**src/rtl/length_prefix_packetizer_pkg.sv**
```systemverilog
// Shared types and helpers for the length-prefix packetizer.
// Holds the FSM state type, the header beat count helper and the last-beat keep mask.
package stream_pkg;

  typedef enum logic [1:0] {
    GET_LEN = 2'd0,
    PASS    = 2'd1,
    DROP    = 2'd2
  } pktz_state_t;

  // Ceiling division, used to size the header in input beats.
  function automatic int clog2_ceil_div(input int num, input int den);
    return (num + den - 1) / den;
  endfunction

  // Low ((rem-1) mod axis_bytes)+1 lanes set; lanes above axis_bytes are don't-care.
  function automatic logic [7:0] last_keep(input logic [31:0] rem, input logic [31:0] axis_bytes);
    logic [31:0] n_lanes;
    logic [7:0]  keep;
    n_lanes = ((rem - 32'd1) % axis_bytes) + 32'd1;
    keep    = 8'd0;
    for (int i = 0; i < 8; i++) begin
      keep[i] = (32'(i) < n_lanes);
    end
    return keep;
  endfunction

endpackage

```
**src/rtl/length_prefix_packetizer_len_header_collector.sv**
```systemverilog
// Gathers the LEN_BYTES-byte length header from HDR_BEATS input beats.
// o_len is combinational so it is usable on the very beat that completes the header.
module len_header_collector
  import stream_pkg::*;
#(
  parameter int AXIS_BYTES     = 1,
  parameter int LEN_BYTES      = 2,
  parameter int LEN_BIG_ENDIAN = 1
) (
  input  logic                    clk,
  input  logic                    aresetn,
  input  logic                    i_beat,
  input  logic [8*AXIS_BYTES-1:0] i_tdata,
  output logic [8*LEN_BYTES-1:0]  o_len,
  output logic                    o_len_valid
);

  localparam int HDR_BEATS = clog2_ceil_div(LEN_BYTES, AXIS_BYTES);
  localparam int CW = $clog2(HDR_BEATS + 1);
  localparam logic [CW-1:0] LAST_CNT = CW'(HDR_BEATS - 1);

  logic [CW-1:0]          r_hdr_cnt;
  logic [8*LEN_BYTES-1:0] r_hdr;
  logic [8*LEN_BYTES-1:0] w_bytes;

  // Header byte g (stream order) lives in beat g/AXIS_BYTES, lane g%AXIS_BYTES.
  for (genvar g = 0; g < LEN_BYTES; g++) begin : g_byte
    localparam int BEAT = g / AXIS_BYTES;
    localparam int LANE = g % AXIS_BYTES;
    localparam int POS  = (LEN_BIG_ENDIAN != 0) ? (LEN_BYTES - 1 - g) : g;
    assign w_bytes[8*g +: 8] = (r_hdr_cnt == CW'(BEAT)) ? i_tdata[8*LANE +: 8] : r_hdr[8*g +: 8];
    assign o_len[8*POS +: 8] = w_bytes[8*g +: 8];
  end

  assign o_len_valid = i_beat && (r_hdr_cnt == LAST_CNT);

  // Header byte capture and beat counter.
  always_ff @(posedge clk or negedge aresetn) begin
    if (!aresetn) begin
      r_hdr_cnt <= {CW{1'b0}};
      r_hdr     <= {(8*LEN_BYTES){1'b0}};
    end else if (i_beat) begin
      r_hdr     <= w_bytes;
      r_hdr_cnt <= o_len_valid ? {CW{1'b0}} : (r_hdr_cnt + CW'(1));
    end
  end

endmodule

```
**src/rtl/length_prefix_packetizer.sv**
```systemverilog
// Regenerates tlast/tkeep framing for a length-prefixed byte stream.
// Payload passes through combinationally; oversize packets are consumed and dropped.
module length_prefix_packetizer
  import stream_pkg::*;
#(
  parameter int          AXIS_BYTES     = 1,
  parameter int          LEN_BYTES      = 2,
  parameter int          LEN_BIG_ENDIAN = 1,
  parameter int unsigned MAX_LEN        = 1500
) (
  input  logic                    clk,
  input  logic                    aresetn,
  output logic                    axis_i_tready,
  input  logic                    axis_i_tvalid,
  input  logic [8*AXIS_BYTES-1:0] axis_i_tdata,
  input  logic                    axis_o_tready,
  output logic                    axis_o_tvalid,
  output logic                    axis_o_tlast,
  output logic [AXIS_BYTES-1:0]   axis_o_tkeep,
  output logic [8*AXIS_BYTES-1:0] axis_o_tdata,
  output logic                    err_oversize,
  output logic                    err_zero
);

  localparam int LW = 8 * LEN_BYTES;
  localparam logic [LW-1:0] AB_W      = LW'(AXIS_BYTES);
  localparam logic [LW-1:0] MAX_LEN_W = LW'(MAX_LEN);

  if ((MAX_LEN >> LW) != 0) begin : g_max_len_chk
    $error("MAX_LEN does not fit in the length field");
  end

  pktz_state_t r_state;
  logic [LW-1:0] r_rem;
  logic r_err_oversize;
  logic r_err_zero;
  logic [LW-1:0] w_len;
  logic w_len_valid;
  logic w_in_fire;
  logic w_rem_last;

  assign axis_i_tready = (r_state == PASS) ? axis_o_tready : 1'b1;
  assign axis_o_tvalid = (r_state == PASS) && axis_i_tvalid;
  assign axis_o_tdata  = axis_i_tdata;
  assign w_in_fire     = axis_i_tvalid && axis_i_tready;
  assign w_rem_last    = (r_rem <= AB_W);
  assign axis_o_tlast  = (r_state == PASS) && w_rem_last;
  assign axis_o_tkeep  = w_rem_last ? AXIS_BYTES'(last_keep(32'(r_rem), 32'(AXIS_BYTES)))
                                    : {AXIS_BYTES{1'b1}};
  assign err_oversize  = r_err_oversize;
  assign err_zero      = r_err_zero;

  len_header_collector #(
    .AXIS_BYTES    (AXIS_BYTES),
    .LEN_BYTES     (LEN_BYTES),
    .LEN_BIG_ENDIAN(LEN_BIG_ENDIAN)
  ) u_hdr (
    .clk        (clk),
    .aresetn    (aresetn),
    .i_beat     (w_in_fire && (r_state == GET_LEN)),
    .i_tdata    (axis_i_tdata),
    .o_len      (w_len),
    .o_len_valid(w_len_valid)
  );

  // Framing FSM: header parse, forward or drop, one-cycle error pulses.
  always_ff @(posedge clk or negedge aresetn) begin
    if (!aresetn) begin
      r_state        <= GET_LEN;
      r_rem          <= {LW{1'b0}};
      r_err_oversize <= 1'b0;
      r_err_zero     <= 1'b0;
    end else begin
      r_err_oversize <= 1'b0;
      r_err_zero     <= 1'b0;
      case (r_state)
        GET_LEN: begin
          if (w_len_valid) begin
            if (w_len == {LW{1'b0}}) begin
              r_err_zero <= 1'b1;
            end else if (w_len > MAX_LEN_W) begin
              r_err_oversize <= 1'b1;
              r_rem          <= w_len;
              r_state        <= DROP;
            end else begin
              r_rem   <= w_len;
              r_state <= PASS;
            end
          end
        end
        PASS, DROP: begin
          // In PASS an input transfer is exactly an output transfer.
          if (w_in_fire) begin
            if (w_rem_last) begin
              r_rem   <= {LW{1'b0}};
              r_state <= GET_LEN;
            end else begin
              r_rem <= r_rem - AB_W;
            end
          end
        end
        default: begin
          r_rem   <= {LW{1'b0}};
          r_state <= GET_LEN;
        end
      endcase
    end
  end

endmodule

```
**config.mk**
```make
export PLATFORM = ihp-sg13g2
export DESIGN_NAME = length_prefix_packetizer
export DESIGN_NICKNAME = d
export VERILOG_FILES = /design/src/rtl/length_prefix_packetizer_pkg.sv /design/src/rtl/length_prefix_packetizer_len_header_collector.sv /design/src/rtl/length_prefix_packetizer.sv
export SDC_FILE = /design/constraint.sdc
export NUM_CORES = 1
export LEC_CHECK = 0
export ABC_AREA = 1
export BUFFER_PORTS_ARGS = -buffer_cell sg13g2_buf_2
export CORE_MARGIN = 20
export CORE_UTILIZATION = 50
export CTS_BUF_LIST = sg13g2_buf_4 sg13g2_buf_8 sg13g2_buf_16
export CTS_CLUSTER_DIAMETER = 30
export DETAILED_ROUTE_END_ITERATION = 8
export PLACE_DENSITY = 0.7
export SYNTH_ARGS = -nofsm -noshare
export SYNTH_HDL_FRONTEND = slang
export SYNTH_SLANG_ARGS = --single-unit
```
**constraint.sdc**
```tcl
create_clock -name clk -period 4.3 [get_ports clk]
set_clock_uncertainty 0.15 [all_clocks]
set_input_delay 0.43 -clock clk [delete_from_list [all_inputs] [get_ports clk]]
set_output_delay 0.43 -clock clk [all_outputs]
set_load 0.02 [all_outputs]
```
==> results.json, run 1 <==
{
  "final_max_slew_viol_count": 0,
  "rows": 23,
  "rsz0062_at_grt": "no",
  "fanout_violations": 0,
  "nWellTaps": 0,
  "clkLatencyLatePin_ns": 0.23,
  "syn_avg_cell_area_sq_um": 14.3,
  "clkTransAtPathRegs_ns": 0.04,
  "grt_pass1_wl_um": 12100,
  "period_minus_slack_ns": 1.93,
  "max_freq_mhz": 517,
  "grt_pass1_vias": 1975,
  "crit_fanout": 8,
  "drt_iter0_markers": 121,
  "initial_core_util_pct": 52.3,
  "worst_setup_path_end_kind": "flip-flop",
  "finalInstanceArea_sq_um": 4420,
  "leakage_nw": 234,
  "clock_sinks": 38,
  "hp-start": "u_hdr.r_hdr[15]",
  "crit_chain": "nand2_2 > buf_1 > o21ai_1 > nand2_1 > nor2_1 > nand3_1 > nand2_2 > nand2_2 > nand2_2 > buf_1 > nand2_1 > o21ai_1",
  "hold_class": "flip-flop to flip-flop",
  "synth.cell_area_sq_um": 4110,
  "num_vias": 1925,
  "synth-seq-cells": 38,
  "holdBufCountCts": 0,
  "crit_slowest_cell": "o21ai_1",
  "dpl_cell_area_sq_um": 4270,
  "grt-ovfl-total": 0,
  "via_per_inst": 5.96,
  "tns_ns": 0,
  "cp.arrival_ns": 1.88,
  "peakVddDrop_v": 0.00388,
  "area_delta_synth_final_pct": 7.56,
  "critPathMaxStageDelay_ns": 0.28,
  "drc": 0,
  "io_pins": 26,
  "antenna_found_initial": 0,
  "num-nets-final": 335,
  "post_cts_resized": 0,
  "maxCapViolCount": 0,
  "outcome": "finished, final reports clean",
  "post_drt_wl_per_cell_um": 22.7,
  "synth_most_common_cell": "nand2_1",
  "routed-wl-metal4_um": 219,
  "max_slew.worst_pin.slew_ns": 0.343,
  "place_hpwl_um": 5640,
  "grt_usage_pct": 6.32,
  "metal3WireLength_um": 3290,
  "n_antenna_cell": 0,
  "ys_types": 25,
  "cts_buffers": 9,
  "r2r-start": "u_hdr.r_hdr_cnt[0]",
  "die_area_sq_um": 17100,
  "netlist_top_cells_count": "nand2_1 (64), dfrbpq_1 (38), o21ai_1 (38)",
  "cts.path.max_buffers": 2,
  "yosys_warnings": 1,
  "final-setup-viol-count": 0,
  "synth_top_area_share_pct": 45.3,
  "yosysTopAreaCell": "dfrbpq_1",
  "io_buffers": 24,
  "powerDensity_nw_per_um2": 375,
  "post-cts-setup-buffers": 0,
  "grt_max_degree": 9,
  "drive_gt1_share_pct": 17.0,
  "metal2Wirelength_um": 3830,
  "fp.dieW_um": 131,
  "slew_headroom_pct": 86.3,
  "clockRootBuffer": "buf_4",
  "yosysSeqAreaShare_pct": 45.3,
  "synth-main-ff-cell": "dfrbpq_1",
  "cp_data_required_time_ns": 4.25,
  "post-route-period-util_pct": 45.0,
  "ys_top_cells_by_area": "dfrbpq_1 (45%), nand2_1 (11%), o21ai_1 (8.4%), a22oi_1 (3.7%), xnor2_1 (3.5%)",
  "cts_tree": "done",
  "worst_setup_path_start_kind": "flip-flop",
  "cts_max_level": 3,
  "crit_path_start": "u_hdr.r_hdr_cnt[0]",
  "synthesis.nets": 300,
  "place_congestion": 0.505,
  "synthCells": 288,
  "r2r_cells": 12,
  "worst_path_most_repeated_cell": "nand2_2",
  "final_hold_viol_count": 0,
  "drt_wl_total_um": 7330,
  "die_h_um": 131,
  "fp.coreArea_sq_um": 7850,
  "first_pass_iters": 4,
  "ant_nets": 0,
  "whs_path_depth": 2,
  "path_class": "flip-flop to flip-flop"
}
-- kinds of logic after synthesis --
| kind of cell | after synthesis | share of synthesized area (%) |
|---|---|---|
| xor+xnor | 12 | 4.24 |
| other cells | 1 | 0.177 |
| compound gates | 57 | 13.2 |
| flops | 38 | 45.3 |
| buf+inv | 45 | 8.13 |
| mux | 7 | 3.09 |
| simple gates | 128 | 25.8 |
-- area by class of cell --
class	count	area [sq um]
clock buffer	9	131
fill	449	3430
clock inverter	2	10.9
inverter	29	169
timing repair buffer	40	334
tie	1	7.26
sequential	38	1860
multi-input combinational	204	1900
-- where the power goes --
| part | switching, W | internal [W] |
|---|---|---|
| clock | 0.0000825 | 0.0000780 |
| sequential | 0.0000709 | 0.000711 |
| combinational | 0.000450 | 0.000266 |
-- critical path, delay by kind of cell (launching register included) --
family,cells,cell delay [ns]
flip-flops,1,0.27
AO/OA/AOI/OAI,2,0.33
AND/OR/NAND/NOR,8,0.69
buffers and inverters,2,0.37
-- metal layers --
metal / up-vias / track usage (%) / part of all wire (%)
Metal1: 1032 / - / -
Metal2: 858 / 16.6 / 52
Metal3: 35 / 9.57 / 45
Metal4: 0 / 0 / 3.0
Metal5: - / 0 / 0
-- path summary, 6_finish.rpt --
check	slack (ns)	endpoint
min in group asynchronous	0.29	r_rem[0]
max in group asynchronous	2.95	err_zero
worst max register to register	2.37	r_rem[4]
worst max-delay path	2.37	r_rem[4]
worst min register to register	0.14	u_hdr.r_hdr[15]
worst min-delay path	0.14	u_hdr.r_hdr[15]
-- through the flow --
stage / utilization [%] / instances / setup slack, ns / hold WS [ns] / total power, W
final: 56.3 / 323 / 2.37 / 0.145 / 0.00166
after global routing: 56.3 / 323 / 2.08 / 0.158 / 0.00178
after global placement: 54.5 / 312 / 2.43 / 0.128 / 0.00149
after CTS: 56.3 / 323 / 2.38 / 0.146 / 0.00166
after floorplan: - / 288 / 2.78 / 0.116 / 0.00135
after detailed placement: 54.5 / 312 / 2.41 / 0.133 / 0.00150
-- placed cells by master, fill, tap and decap left out --
master | Yosys | routed
tiehi | 1 | 1
nor2_1 | 15 | 15
inv_1 | 25 | 27
nor2b_1 | 5 | 5
buf_4 | 0 | 9
nand2b_1 | 6 | 6
nor4_1 | 2 | 2
o21ai_1 | 38 | 38
xnor2_1 | 10 | 10
mux2_1 | 7 | 7
buf_1 | 13 | 16
nand3_1 | 11 | 11
buf_2 | 0 | 24
a21oi_1 | 5 | 5
nand2_1 | 64 | 64
xor2_1 | 2 | 2
nor2_2 | 5 | 5
nand2_2 | 11 | 11
nor2b_2 | 1 | 1
inv_4 | 1 | 1
dfrbpq_1 | 38 | 38
or2_1 | 1 | 1
a22oi_1 | 14 | 14
inv_2 | 3 | 3
nand2b_2 | 1 | 1
nor3_1 | 6 | 6
-- registers in the layout, summed over array words and instances (netlist names) --
register and flops:
r_state 2, err_oversize 1, err_zero 1, r_rem 16, u_hdr.r_hdr 16, u_hdr.r_hdr_cnt 2
(Power assumes the default switching activity.)
==> inputs of run 2 (changes only) <==
PLACE_DENSITY = 0.73   (was 0.7)
clock period = 1.7 ns   (was 4.3 ns; I/O delays follow)
==> run 2 against run 1 <==
Against the previous run:
- wire length is 9.6% higher
- combinational power grew to 3.1 times the previous value
- sequential power rose to 2.6 times the previous value
- global-route usage increased by 0.18 points
- first-iteration DRC count down 17%
- critical path type unchanged
- critical endpoint unchanged
- largest cell class unchanged
==> results.json, run 2 (synthesis results as in run 1) <==
{
  "peakVddDrop_v": 0.00727,
  "drt_iter0_markers": 101,
  "tns_ns": 0,
  "worst_setup_path_end_kind": "flip-flop",
  "metal3WireLength_um": 3460,
  "io_buffers": 24,
  "fp.dieW_um": 131,
  "nWellTaps": 0,
  "metal2Wirelength_um": 4310,
  "fin_cells": 358,
  "n_antenna_cell": 0,
  "post_drt_wl_per_cell_um": 22.4,
  "clkLatencyLatePin_ns": 0.23,
  "place_congestion": 0.505,
  "cp_data_required_time_ns": 1.65,
  "grt_pass1_wl_um": 12400,
  "power.total_w": 0.00462,
  "final_max_slew_viol_count": 0,
  "final_hold_viol_count": 0,
  "ant_nets": 0,
  "routed-wl-metal4_um": 246,
  "cp.arrival_ns": 1.58,
  "fillCellCount": 440,
  "place_hpwl_um": 6170,
  "clkTransAtPathRegs_ns": 0.04,
  "grt-ovfl-total": 0,
  "hold_class": "input pin to flip-flop",
  "final_common_cell": "nand2_1",
  "fanout_violations": 0,
  "die_h_um": 131,
  "period_minus_slack_ns": 1.63,
  "via_per_inst": 5.85,
  "drt_wl_total_um": 8040,
  "max_freq_mhz": 614,
  "drc": 0,
  "reg_top3": "r_rem: 16 flops, u_hdr.r_hdr: 16 flops",
  "rsz0062_at_grt": "yes",
  "placed_cells": 333,
  "num_vias": 2093,
  "cts_tree": "done",
  "worst_setup_path_start_kind": "flip-flop",
  "path_class": "flip-flop to flip-flop",
  "outcome": "finished, final reports clean",
  "multi_input_area_sq_um": 1930,
  "die_area_sq_um": 17100,
  "leakage_nw": 213,
  "clock_sinks": 38,
  "antenna_found_initial": 0,
  "hold_ws_ns": 0.115,
  "io_pins": 26,
  "final_cell_mix": "nand2_1 (59), buf_1 (42), o21ai_1 (38), dfrbpq_1 (36)",
  "regArea_sq_um": 1870,
  "final-setup-viol-count": 0,
  "area_delta_synth_final_pct": 16.5,
  "powerDensity_nw_per_um2": 966,
  "crit_fanout": 8,
  "slew_headroom_pct": 89.4,
  "first_pass_iters": 4,
  "drive_gt1_share_pct": 19.8,
  "final_util_pct": 61.0,
  "grt_max_degree": 9,
  "cts_max_level": 3,
  "clockRootBuffer": "buf_4",
  "cts_buffers": 9,
  "fp.coreArea_sq_um": 7850,
  "cts.path.max_buffers": 2,
  "maxCapViolCount": 0,
  "num-nets-final": 370,
  "max_slew.worst_pin.slew_ns": 0.265,
  "initial_core_util_pct": 52.3,
  "post-route-period-util_pct": 95.8,
  "rows": 23,
  "grt_usage_pct": 6.50,
  "grt_pass1_vias": 2019
}
==> run 2: changes by cell type in the layout (fill, tap and decap cells not counted) <==
cell	before	now
dfrbpq_2	0	2
buf_1	16	42
nor2_1	15	14
nor2_2	5	6
dlygate4sd3_1	0	1
nand2_1	64	59
nand2_2	11	16
buf_4	9	10
buf_2	24	27
buf_8	0	4
dfrbpq_1	38	36
==> run 2: worst paths after layout <==
kind	from	end	slack, ns	depth (start not counted)
min in group asynchronous	aresetn	r_state[0]	0.37	2
worst min register to register	r_rem[6]	r_rem[6]	0.15	2
worst max register to register	u_hdr.r_hdr_cnt[0]	r_rem[4]	0.07	13
max in group asynchronous	aresetn	u_hdr.r_hdr[13]	0.56	4
worst min-delay path	axis_i_tvalid	u_hdr.r_hdr[15]	0.12	5
worst max-delay path	u_hdr.r_hdr_cnt[0]	r_rem[4]	0.07	13
==> run 2: what timing repair did <==
item                       CTS  global route
setup buffers                0            13
resized for setup            1             9
setup endpoints to repair    2            14
pin swaps                    0             4
hold endpoints to repair     3             0
hold buffers                 1             0
==> run 2: through the flow <==
stage | instance area [sq um] | setup slack [ns]
2_1_floorplan | 4110 | 0.236
4_1_cts | 4650 | 0.0119
6_report | 4780 | 0.0720
5_1_grt | 4780 | -0.0718
3_5_place_dp | 4490 | 0.0181
3_3_place_gp | 4490 | 0.0613
==> run 2: power by group <==
part / total, W / internal (W) / switching [W]
combinational: 0.00222 / 0.000959 / 0.00126
sequential: 0.00200 / 0.00180 / 0.000196
clock: 0.000401 / 0.000197 / 0.000203
total: 0.00462 / 0.00296 / 0.00166
==> run 2: cell type report <==
type / count / share of cell area [%]
clock inverters: 2 / 0.228
repair buffers: 75 / 14.1
inverters: 29 / 3.53
multi-input cells: 204 / 40.3
clock buffers: 9 / 2.73
flip-flops and latches: 38 / 39.0
tie cells: 1 / 0.152
==> run 2: routing by layer <==
metal / up-vias / share of wire, % / GRT usage (%)
Metal1: 1102 / - / -
Metal2: 953 / 54 / 16.8
Metal3: 34 / 43 / 10.1
Metal4: 4 / 3.1 / 0
Metal5: - / 0.22 / 0
==> run 2: worst max-delay path, stage by stage (launching register included) <==
cell and delay (ns):
dfrbpq_2 0.23, nor2_2 0.08, buf_8 0.09, buf_1 0.08, o21ai_1 0.15, nand2_1 0.08
nor2_1 0.07, nand3_1 0.13, nand2_2 0.06, nand2_2 0.06, nand2_2 0.11, buf_8 0.12
nand2_1 0.05, o21ai_1 0.04
==> inputs of run 3 (changes only) <==
BUFFER_PORTS_ARGS = -buffer_cell sg13g2_buf_4   (was -buffer_cell sg13g2_buf_2)
==> run 3 against run 2 <==
Against the previous run:
- worst setup slack got worse by 0.0097 ns
- die area is the same
- largest power group unchanged
- via count shrank 0.24%
- count of clock-buffer cells in the layout stayed put
- worst hold slack improved by 0.026 ns
- highest routed layer is now Metal4
- combinational power up 5%
- first-iteration DRC count up 34%
- design area increased by 3.9%
- power grew 2.0%
- core utilization grew 2.4 points
- sequential power about the same
==> results.json, run 3 (synthesis results as in run 1) <==
{
  "outcome": "finished, final reports clean",
  "grt_pass1_vias": 2115,
  "post-route-period-util_pct": 96.3,
  "drive_gt1_share_pct": 22.7,
  "seq_power_share_pct": 42.3,
  "nWellTaps": 0,
  "fanout_violations": 0,
  "intPower_w": 0.00303,
  "clock_power_share_pct": 8.4,
  "cts.path.max_buffers": 2,
  "reg_top3": "r_rem: 16 flops, u_hdr.r_hdr: 16 flops",
  "initial_core_util_pct": 52.3,
  "grt_max_degree": 9,
  "clock_sinks": 38,
  "power.total_w": 0.00471,
  "path_class": "flip-flop to flip-flop",
  "finalInstanceArea_sq_um": 4970,
  "antenna_found_initial": 0,
  "leakage_nw": 208,
  "post_drt_wl_per_cell_um": 22.6,
  "fp.dieW_um": 131,
  "ant_nets": 0,
  "max_freq_mhz": 611,
  "grt-ovfl-total": 0,
  "final_common_cell": "nand2_1",
  "grt_usage_pct": 6.62,
  "tns_ns": 0,
  "clockRootBuffer": "buf_4",
  "slew_headroom_pct": 89.5,
  "powerDensity_nw_per_um2": 948,
  "maxCapViolCount": 0,
  "num_vias": 2088,
  "crit_slowest_cell": "dfrbpq_2",
  "cp_data_required_time_ns": 1.64,
  "peakVddDrop_v": 0.00828,
  "critPathMaxStageDelay_ns": 0.22,
  "place_hpwl_um": 6250,
  "crit_chain": "inv_4 > nand2_2 > buf_8 > nand2_1 > nand2_2 > nor2_2 > nand2_2 > nor2_1 > nand3_1 > nand2_2 > nand2_2 > nand2_2 > buf_8 > buf_2 > nand2_1 > o21ai_1",
  "worst_setup_path_start_kind": "flip-flop",
  "switching_power_w": 0.00168,
  "hold_class": "input pin to flip-flop",
  "rows": 23,
  "cts_tree": "done",
  "fp.coreArea_sq_um": 7850,
  "via_per_inst": 5.85,
  "cp.arrival_ns": 1.58,
  "die_h_um": 131,
  "cts_max_level": 3,
  "max_slew.worst_pin.slew_ns": 0.263,
  "fin_ws_ns": 0.0622,
  "num-nets-final": 369,
  "crit_fanout": 5,
  "area_delta_synth_final_pct": 21.1,
  "clkLatencyLatePin_ns": 0.22,
  "grt_pass1_wl_um": 12600,
  "place_congestion": 0.502,
  "first_pass_iters": 4,
  "io_pins": 26,
  "clkTransAtPathRegs_ns": 0.04,
  "final_cell_mix": "nand2_1 (56), o21ai_1 (38), buf_1 (38), dfrbpq_1 (36), buf_4 (35)",
  "final_max_slew_viol_count": 0,
  "final_hold_viol_count": 0,
  "worst_path_most_repeated_cell": "nand2_2",
  "n_antenna_cell": 0,
  "drc": 0,
  "dpl_cell_area_sq_um": 4590,
  "drt_iter0_markers": 135,
  "final-setup-viol-count": 0,
  "die_area_sq_um": 17100,
  "worst_setup_path_end_kind": "flip-flop",
  "drt_wl_total_um": 8060,
  "cts_buffers": 9,
  "period_minus_slack_ns": 1.64,
  "p_sw_share_pct": 35.6,
  "combinationalPowerShare_pct": 49.3,
  "pre_cts_slack_ns": -0.149,
  "io_buffers": 24
}
[run 3: worst paths after layout]
| path | to | slack [ns] | startpoint | cells after the start |
|---|---|---|---|---|
| min in group asynchronous | r_rem[3] | 0.38 | aresetn | 2 |
| hold / removal | u_hdr.r_hdr[2] | 0.14 | axis_i_tdata[2] | 5 |
| setup reg to reg | r_rem[12] | 0.06 | u_hdr.r_hdr_cnt[1] | 16 |
| setup / recovery | r_rem[12] | 0.06 | u_hdr.r_hdr_cnt[1] | 16 |
| max in group asynchronous | u_hdr.r_hdr[1] | 0.53 | aresetn | 4 |
| hold reg to reg | r_rem[2] | 0.15 | r_rem[2] | 2 |
[run 3: per-stage QoR]
| stage | util, % | std cells | hold slack (ns) |
|---|---|---|---|
| after floorplan | - | 288 | 0.116 |
| after global placement | 58.4 | 331 | 0.129 |
| after detailed placement | 58.5 | 332 | 0.135 |
| after CTS | 61.0 | 346 | 0.121 |
| after global routing | 63.4 | 357 | 0.158 |
| final | 63.4 | 357 | 0.141 |
[run 3: power groups by stage]
| stage | Clock [W] | Combinational [W] | Sequential, W |
|---|---|---|---|
| 5_1_grt | 0.000441 | 0.00256 | 0.00202 |
| 6_report | 0.000396 | 0.00232 | 0.00199 |
| 2_1_floorplan | 0 | 0.00146 | 0.00195 |
| 4_1_cts | 0.000407 | 0.00207 | 0.00199 |
| 3_5_place_dp | 0 | 0.00199 | 0.00201 |
| 3_3_place_gp | 0 | 0.00195 | 0.00200 |
[run 3: metal layers]
metal | global-route usage [%] | part of all wire (%) | wire [um] | up-vias
Metal1 | - | - | - | 1102
Metal2 | 17.2 | 53 | 4230 | 929
Metal3 | 10.2 | 43 | 3490 | 57
Metal4 | 0 | 4.1 | 334 | 0
Metal5 | 0 | 0 | 0 | -
[run 3: area by class of cell]
type	count	area (sq um)
Clock buffer	9	131
Clock inverter	2	10.9
Fill cell	424	2870
Inverter	29	169
Multi-Input combinational cell	204	1950
Sequential cell	38	1870
Tie cell	1	7.26
Timing Repair Buffer	74	838
[run 3: worst max-delay path, delay by kind of cell, from the launching register on]
kind | cells | cell delay (ns)
and+or+nand+nor | 11 | 0.76
DFF | 1 | 0.22
buffers and inverters | 4 | 0.34
AOI/OAI and AO/OA | 1 | 0.04
[run 3: timing repair]
action                     4_1_cts  5_1_grt
gates resized for setup          4       22
pin swaps                        1        6
hold buffers                     1        0
setup buffers                    2       11
setup endpoints to repair       10       14
hold endpoints to repair         3        0
